===== src/rtl/rowcache_pkg.sv =====
// Shared types and default sizing for the row-cache scheduler.
package rowcache_pkg;

   localparam int unsigned NENT = 32;
   localparam int unsigned ROWW = 17;
   localparam int unsigned IDXW = $clog2(NENT);

   typedef struct packed {
      logic            valid;
      logic            dirty;
      logic [ROWW-1:0] row;
   } cache_tag_t;

   typedef enum logic [2:0] {
      StIdle,
      StLookup,
      StEvict,
      StFill,
      StResp
   } state_e;

endpackage


===== src/rtl/rr_arbiter.sv =====
// Round-robin arbiter: grants the first set request at or above ptr_i, with wrap.
module rr_arbiter #(
   parameter int unsigned NREQ = 4,
   parameter int unsigned PTRW = (NREQ > 1) ? $clog2(NREQ) : 1
) (
   input  logic [NREQ-1:0] req_i,
   input  logic [PTRW-1:0] ptr_i,
   output logic            gnt_valid_o,
   output logic [NREQ-1:0] gnt_o,
   output logic [PTRW-1:0] gnt_idx_o
);

   always_comb begin
      logic [PTRW-1:0] idx;
      idx         = '0;
      gnt_valid_o = 1'b0;
      gnt_o       = '0;
      gnt_idx_o   = '0;
      for (int unsigned k = 0; k < NREQ; k++) begin
         idx = PTRW'((32'(ptr_i) + k) % NREQ);
         if (!gnt_valid_o && req_i[idx]) begin
            gnt_valid_o = 1'b1;
            gnt_o[idx]  = 1'b1;
            gnt_idx_o   = idx;
         end
      end
   end

endmodule


===== src/rtl/rowcache_sched.sv =====
// Row-cache tag scheduler: arbitrates bank requests, looks up a fully-associative
// tag array and sequences victim writeback / row fetch on a miss.
module rowcache_sched
   import rowcache_pkg::*;
#(
   parameter int unsigned NREQ = 4
) (
   input  logic                 clk,
   input  logic                 rst,
   input  logic [NREQ-1:0]      req_valid,
   input  logic [NREQ-1:0]      req_wr,
   input  logic [NREQ*ROWW-1:0] req_row,
   output logic [NREQ-1:0]      done,
   output logic [IDXW-1:0]      rsp_idx,
   output logic                 rsp_hit,
   output logic                 mem_cmd_valid,
   output logic                 mem_cmd_wb,
   output logic [ROWW-1:0]      mem_cmd_row,
   output logic [IDXW-1:0]      mem_cmd_idx,
   input  logic                 mem_ack,
   output logic                 busy
);

   localparam int unsigned PTRW = (NREQ > 1) ? $clog2(NREQ) : 1;

   state_e          state_q, state_d;
   cache_tag_t      tags_q [NENT];
   cache_tag_t      tags_d [NENT];
   logic [PTRW-1:0] ptr_q, ptr_d;
   logic [PTRW-1:0] grant_q, grant_d;
   logic [NREQ-1:0] gnt_oh_q, gnt_oh_d;
   logic            wr_q, wr_d;
   logic [ROWW-1:0] row_q, row_d;
   logic [IDXW-1:0] idx_q, idx_d;
   logic [IDXW-1:0] vptr_q, vptr_d;
   logic            hit_q, hit_d;

   logic            gnt_valid;
   logic [NREQ-1:0] gnt_oh;
   logic [PTRW-1:0] gnt_idx;

   rr_arbiter #(
      .NREQ (NREQ),
      .PTRW (PTRW)
   ) u_arb (
      .req_i       (req_valid),
      .ptr_i       (ptr_q),
      .gnt_valid_o (gnt_valid),
      .gnt_o       (gnt_oh),
      .gnt_idx_o   (gnt_idx)
   );

   logic            hit_any, free_any;
   logic [IDXW-1:0] hit_idx, free_idx, victim;

   // Descending scan so the lowest matching / lowest free index wins.
   always_comb begin
      hit_any  = 1'b0;
      hit_idx  = '0;
      free_any = 1'b0;
      free_idx = '0;
      for (int i = int'(NENT) - 1; i >= 0; i--) begin
         if (tags_q[i].valid && (tags_q[i].row == row_q)) begin
            hit_any = 1'b1;
            hit_idx = IDXW'(i);
         end
         if (!tags_q[i].valid) begin
            free_any = 1'b1;
            free_idx = IDXW'(i);
         end
      end
   end

   assign victim = free_any ? free_idx : vptr_q;

   always_comb begin
      state_d  = state_q;
      tags_d   = tags_q;
      ptr_d    = ptr_q;
      grant_d  = grant_q;
      gnt_oh_d = gnt_oh_q;
      wr_d     = wr_q;
      row_d    = row_q;
      idx_d    = idx_q;
      vptr_d   = vptr_q;
      hit_d    = hit_q;

      done          = '0;
      rsp_idx       = '0;
      rsp_hit       = 1'b0;
      mem_cmd_valid = 1'b0;
      mem_cmd_wb    = 1'b0;
      mem_cmd_row   = '0;
      mem_cmd_idx   = '0;
      busy          = (state_q != StIdle);

      unique case (state_q)
         StIdle: begin
            if (gnt_valid) begin
               grant_d  = gnt_idx;
               gnt_oh_d = gnt_oh;
               wr_d     = |(req_wr & gnt_oh);
               row_d    = req_row[32'(gnt_idx) * ROWW +: ROWW];
               state_d  = StLookup;
            end
         end
         StLookup: begin
            if (hit_any) begin
               idx_d = hit_idx;
               hit_d = 1'b1;
               if (wr_q) tags_d[hit_idx].dirty = 1'b1;
               state_d = StResp;
            end else begin
               idx_d = victim;
               hit_d = 1'b0;
               if (!free_any) vptr_d = vptr_q + 1'b1;
               state_d = (tags_q[victim].valid && tags_q[victim].dirty) ? StEvict : StFill;
            end
         end
         StEvict: begin
            mem_cmd_valid = 1'b1;
            mem_cmd_wb    = 1'b1;
            mem_cmd_row   = tags_q[idx_q].row;
            mem_cmd_idx   = idx_q;
            if (mem_ack) state_d = StFill;
         end
         StFill: begin
            mem_cmd_valid = 1'b1;
            mem_cmd_row   = row_q;
            mem_cmd_idx   = idx_q;
            if (mem_ack) begin
               tags_d[idx_q].valid = 1'b1;
               tags_d[idx_q].dirty = wr_q;
               tags_d[idx_q].row   = row_q;
               state_d             = StResp;
            end
         end
         StResp: begin
            done    = gnt_oh_q;
            rsp_idx = idx_q;
            rsp_hit = hit_q;
            ptr_d   = (grant_q == PTRW'(NREQ - 1)) ? '0 : grant_q + 1'b1;
            state_d = StIdle;
         end
         default: state_d = StIdle;
      endcase
   end

   always_ff @(posedge clk or posedge rst) begin
      if (rst) begin
         state_q  <= StIdle;
         ptr_q    <= '0;
         grant_q  <= '0;
         gnt_oh_q <= '0;
         wr_q     <= 1'b0;
         row_q    <= '0;
         idx_q    <= '0;
         vptr_q   <= '0;
         hit_q    <= 1'b0;
         for (int i = 0; i < int'(NENT); i++) tags_q[i] <= '0;
      end else begin
         state_q  <= state_d;
         ptr_q    <= ptr_d;
         grant_q  <= grant_d;
         gnt_oh_q <= gnt_oh_d;
         wr_q     <= wr_d;
         row_q    <= row_d;
         idx_q    <= idx_d;
         vptr_q   <= vptr_d;
         hit_q    <= hit_d;
         tags_q   <= tags_d;
      end
   end

endmodule


===== config.mk =====
export PLATFORM = ihp-sg13g2
export DESIGN_NAME = rowcache_sched
export DESIGN_NICKNAME = d
export VERILOG_FILES = /design/src/rtl/rowcache_pkg.sv /design/src/rtl/rr_arbiter.sv /design/src/rtl/rowcache_sched.sv
export SDC_FILE = /design/constraint.sdc
export NUM_CORES = 2
export LEC_CHECK = 0
export ABC_AREA = 1
export BUFFER_PORTS_ARGS = -buffer_cell sg13g2_buf_2
export CORE_MARGIN = 20
export CORE_UTILIZATION = 45
export DETAILED_ROUTE_END_ITERATION = 8
export PLACE_DENSITY = 0.7
export SYNTH_ARGS = -nofsm -noshare
export SYNTH_HDL_FRONTEND = slang
export SYNTH_SLANG_ARGS = --single-unit
export TNS_END_PERCENT = 50

===== constraint.sdc =====
create_clock -name clk -period 12.3 [get_ports clk]
set_input_delay 1.23 -clock clk [delete_from_list [all_inputs] [get_ports clk]]
set_output_delay 1.23 -clock clk [all_outputs]
set_load 0.03 [all_outputs]

After elaboration in Yosys (flattened, before gate mapping)
Cells that the tools add are included.
- $mul: 1
- bitwise gates (word level): 9
- add/sub/neg operators: 5
- reduce and logical (&&, ||, !) cells: 54
- equality and inequality tests: 42
- shifts and indexed selects: 1
- muxes and demuxes: 195
- order comparisons: 13
- div/mod/pow operators: 0
- operators with widths (operator ; number):
    608-bit bitwise mux ; 4
    608-bit 2-to-1 mux ; 3
    608-bit one-hot mux with 2 select lines ; 1
    17-bit == test ; 32
    19-bit demux with 5-bit select ; 4
    5-bit 2-to-1 mux ; 68
    19-bit binary-select mux with 5-bit select ; 2
    1-bit 2-to-1 mux ; 81
    68-bit by 8-bit indexed part select with 17-bit output ; 1
    19-bit 2-to-1 mux ; 3
    17-bit 2-to-1 mux ; 3
    1-bit logical AND ; 42
    18-bit 2-to-1 mux ; 2
    17-bit one-hot mux with 2 select lines ; 1
    4-bit 2-to-1 mux ; 5
    6-bit >= comparator (second input constant) ; 3
    5-bit inverter with 6-bit output ; 3
    2-bit by 3-bit < comparator with 1-bit output (second input constant) ; 4
    6-bit by 1-bit < comparator with 1-bit output (second input constant) ; 2
    3-bit 2-to-1 mux ; 4
    4-bit bitwise OR ; 3
    3-bit one-hot mux with 4 select lines ; 1
    2-bit 2-to-1 mux ; 5
    2-bit != test (second input constant) ; 5
    other kinds (22) ; 38
- memory bits (read-only): 0
- output and inout port bits: 35
- flip-flop bits (word level): 648
- bits in latches: 0
- memories kept: 0
- memory bits (writable): 0
- logic and storage cells: 425

Depth between registers and ports, before layout
- depth after elaboration: 43
- depth in mapped cells: 45
- mapped depth without buffers: 43

Modules after synthesis
Synthesis repeated with hierarchy kept, for this count alone.
- cell total of the unflattened synthesis: 4707
- area, all modules: 71011.0 sq um
- modules (own cells, without submodules) (module ; area each (sq um) ; instances ; cells each ; seq. area each (sq um)):
    rowcache_sched ; 70136.5 ; 1 ; 4617 ; 31744.7
    rr_arbiter ; 874.5 ; 1 ; 90 ; 0.0

Least setup slack after synthesis
No wires, ideal clock.
- kind: reg2out
- from: register state_q[1]
- to: output port mem_cmd_row[0]
- path buffers: 2
- arrival time: 1.565 ns
- path slack: 9.505 ns
- cell stages (with the launch flop): 10
- required time: 11.070 ns
- cell sequence: dfrbpq_1 buf_1 inv_1 nor2_1 inv_1 nor2_1 inv_1 buf_1 a21o_1 o21ai_1
- longest elaborated chain between the ends: 2
- elaborated cells on any way between the ends: 3
- RTL lines (what ; line ; text):
    start: declaration ; rowcache_sched.sv:26 ; state_e state_q, state_d;
    start signal: assignment ; rowcache_sched.sv:151 ; state_q <= StIdle;
    start signal: assignment ; rowcache_sched.sv:162 ; state_q <= state_d;
    3-bit by 2-bit == test with 1-bit output ; rowcache_sched.sv:97 ; unique case (state_q)
    17-bit one-hot mux with 2 select lines * ; rowcache_sched.sv:97 ;
    end: declaration ; rowcache_sched.sv:18 ; output logic [ROWW-1:0] mem_cmd_row,
Every way passes the cells marked *; elsewhere a longest branch is shown, timed or not.

Worst setup path after layout
- from: register row_q[3]
- to: register tags_q[100] in the netlist's numbering
- longest elaborated chain between the ends: 40
- elaborated cells on any way between the ends: 136
- RTL lines (what ; line ; text):
    start: declaration ; rowcache_sched.sv:33 ; logic [ROWW-1:0] row_q, row_d;
    start signal: assignment ; rowcache_sched.sv:167 ; row_q <= row_d;
    17-bit == test ; rowcache_sched.sv:63 ; if (tags_q[i].valid && (tags_q[i].row == row_q)) begin
    1-bit logical AND ; rowcache_sched.sv:63 ;
    5-bit 2-to-1 mux (32 in a row) ; rowcache_sched.sv:63 ;
    5-bit inverter with 6-bit output (implied by the code) ; rowcache_sched.sv:111 ; if (wr_q) tags_d[hit_idx].dirty = 1'b1;
    19-bit demux with 5-bit select ; rowcache_sched.sv:111 ;
    608-bit bitwise mux ; rowcache_sched.sv:111 ;
    608-bit 2-to-1 mux ; rowcache_sched.sv:111 ;
    608-bit 2-to-1 mux ; rowcache_sched.sv:108 ; if (hit_any) begin
    608-bit one-hot mux with 2 select lines ; rowcache_sched.sv:97 ;
    end signal: assignment ; rowcache_sched.sv:171 ; tags_q <= tags_d;
    end: declaration ; rowcache_sched.sv:27 ; cache_tag_t tags_q [NENT];
Parallel ways exist; a longest one is shown, timed or not. The select of a mux whose other input is x is not followed.
A chain may end at the register's enable or synchronous reset.

==> results_dict.tcl <==
set metrics [dict create \
    ant_nets 0 \
    whs_path_depth 2 \
    port_buffers 113 \
    finalMaxSlewViolations 0 \
    post-cts-setup-buffers 0 \
    clockBufferDepth 3 \
    grt_pass1_vias 35787 \
    nFillCells 8985 \
    htreeDepth 4 \
    setup-violations-final 0 \
    max_freq_ghz 0.211 \
    fin_crit_sh_pct 38.6 \
    critPathMaxStageDelay_ps 620 \
    start_kind "flip-flop" \
    setup_tns_ps 0 \
    ys.flop_type "dfrbpq_1" \
    rsz0062_at_grt "false" \
    yosysWarnings 1 \
    grt_pass1_wl_um 292000 \
    clock-sinks 648 \
    antenna_found_initial 1 \
    synth_area_um2 69600 \
    drt-total-wl_um 205000 \
    yosysTopAreaCellShare_pct 45.6 \
    hold_start "vptr_q[0]" \
    hpwl_um 162000 \
    cts_resized 0 \
    final_area_um2 74400 \
    num_vias 38499 \
    r2r_start "row_q[3]" \
    netSwitchingFraction_pct 34.0 \
    placed_area_um2 69200 \
    hold_viol_final 0 \
    drv_fanout 1 \
    die_w_um 433 \
    ff2ff_path_depth 24 \
    syn_inst 4622 \
    worst_ep_required_time_ps 12520 \
    multiInputGateArea_um2 29600 \
    clock_latency_ps 360 \
    finalClockSkew_ps 15.1 \
    status "complete, but fails checks" \
    drt-initial-drc-count 3821 \
    rows 103 \
    fin_cells 5064 \
    diodes 0 \
    layout_min_cycle_time_ps 4740 \
    worstMarginPinSlew_ps 737 \
    syn2layout_area_growth_pct 6.79 \
    routed_via_density 7.60 \
    start_util_pct 45.5 \
    max_slew_margin_pct 70.6 \
    layout_common_cells "821 x nand2_1, 702 x o21ai_1, 648 x dfrbpq_1" \
    cap_viol_max_count 0 \
    cp_data_arrival_time_ps 4960 \
    crit_slowest_cell "nor4_2" \
    dpl_worst_slack_ps 7720 \
    violations "fanout limit" \
    gr-usage-all-layers_pct 13.7 \
    p_seq_share_pct 43.4 \
    ir_drop_mv 3.23 \
    register_area_um2 31700 \
    power_switching_w 0.00271 \
    mostFrequentLayoutCell "nand2_1" \
    die_y_um 433 \
    ios 114 \
    synth_top_cell_by_area "dfrbpq_1" \
    place_inst 4951 \
    core_um2 153000 \
    cts_tree "done" \
    timing.final.ws_setup_ps 7560 \
    nets 5130 \
    path_class "reg2reg" \
    drive_gt1_share_pct 6.30 \
    crit_top_cell "buf_1" \
    crit_fanout 8 \
    pwr-share-clk_pct 25.2 \
    cts-root-buf "buf_16" \
    combPwrFrac_pct 31.4 \
    min_to "vptr_q[0]" \
    synth_cell_type_count 35 \
    path_cells "inv_8 -> buf_1 -> buf_1 -> buf_1 -> buf_1 -> o21ai_1 -> nor4_1 -> nand4_1 -> and2_1 -> and2_1 -> and2_1 -> nor2b_1 -> nand2_2 -> inv_4 -> o21ai_1 -> nand2_2 -> nor4_2 -> nand2_2 -> buf_1 -> buf_1 -> buf_1 -> buf_1 -> nand2_1 -> o21ai_1" \
    critPathCaptureType "flip-flop" \
    power.density_nw_per_um2 107 \
    nWellTaps 0 \
    synthTopCellsByArea "dfrbpq_1 46%, o21ai_1 9.1%, nand2_1 8.6%, a22oi_1 8.2%, buf_8 3.7%" \
    ys_ff_latch 648 \
    clkTransAtPathRegs_ps 30 \
    r2r_slack_ps 7560 \
    rr_endpoint "tags_q[100]" \
    drc 0 \
    cellLeakagePower_nw 5290 \
    yosysSeqAreaShare_pct 45.6 \
    worstHoldPathType "reg2reg" \
    numCtsBuffers 98 \
    grt_max_degree 17 \
    internal-power_w 0.00525 \
    avgSynthCellArea_um2 15.1 \
    syn_nets 4701 \
    dieArea_um2 188000 \
    gp_congestion 0.592 \
    hold_buffers 0 \
    dr.pass1.iters 6 \
    routedWlPerCell_um 40.5 \
    grt_overflow 0 \
]
## state kept, by name, indices dropped and copies added (netlist names)
signal / cells
wr_q: 1
idx_q: 5
vptr_q: 5
hit_q: 1
tags_q: 608
ptr_q: 2
grant_q: 2
state_q: 3
gnt_oh_q: 4
row_q: 17
## routing by layer
| metal | vias to the layer above | wire, µm | global-route usage (%) |
|---|---|---|---|
| Metal4 | 187 | 24600 | 1.72 |
| Metal1 | 17316 | - | - |
| Metal2 | 18123 | 84200 | 30.9 |
| Metal3 | 2873 | 94000 | 22.7 |
| Metal5 | - | 2320 | 0.292 |
## critical path, delay by kind of cell (launching register included)
family	cells	cell delay (ps)
compound gates	3	310
buf+inv	10	2020
flops	1	300
simple gates	11	1960
## power groups by stage
stage          registers (W)  logic, W  clock network [W]
2_1_floorplan        0.00339   0.00181                  0
6_report             0.00345   0.00250            0.00201
3_5_place_dp         0.00346   0.00239                  0
4_1_cts              0.00344   0.00240            0.00199
5_1_grt              0.00347   0.00266            0.00207
3_3_place_gp         0.00346   0.00237                  0
## worst max-delay path by stage
stage	from	to	slack (ps)
2_1_floorplan	rst	gnt_oh_q[0]	5400
3_3_place_gp	row_q[13]	tags_q[95]	7830
3_5_place_dp	row_q[3]	tags_q[97]	7720
4_1_cts	row_q[3]	tags_q[407]	7690
5_1_grt	row_q[13]	tags_q[401]	7180
6_report	row_q[3]	tags_q[100]	7560
## kinds of logic after synthesis
kind of cell | Yosys count | share of synthesized area (%)
simple gates | 1502 | 17.7
compound gates | 1516 | 21.6
xor+xnor | 151 | 3.15
flops | 648 | 45.6
buf+inv | 805 | 12.0
## metrics by stage
stage,utilization [%],hold WS (ps),total power [W]
6_report,48.6,284,0.00796
5_1_grt,48.6,306,0.00820
4_1_cts,48.6,284,0.00784
3_5_place_dp,45.2,277,0.00586
3_3_place_gp,45.2,273,0.00583
2_1_floorplan,-,260,0.00520
## cell type report
type                       count  share of cell area [%]
clock buffer                 113                    6.89
inverter                     387                    3.12
multi-input combinational   3169                    39.7
sequential                   648                    42.7
timing repair buffer         747                    7.57
## Yosys cell counts (4+ instances only)
cell type / count
buf_4: 120
inv_4: 9
xnor2_1: 69
a22oi_1: 524
nor2_1: 181
nand4_1: 99
inv_2: 4
a221oi_1: 41
inv_1: 362
buf_16: 8
dfrbpq_1: 648
nor2b_1: 24
xor2_1: 82
inv_8: 12
nor2_2: 14
nand3_1: 84
nand2b_1: 84
nand2_1: 821
nor3_1: 34
nand2_2: 46
buf_1: 153
nor4_1: 68
a21oi_1: 216
a21o_1: 32
buf_2: 29
o21ai_1: 702
buf_8: 108
and2_1: 31
and3_1: 6
Note: power is estimated with default switching activity, not from simulation.
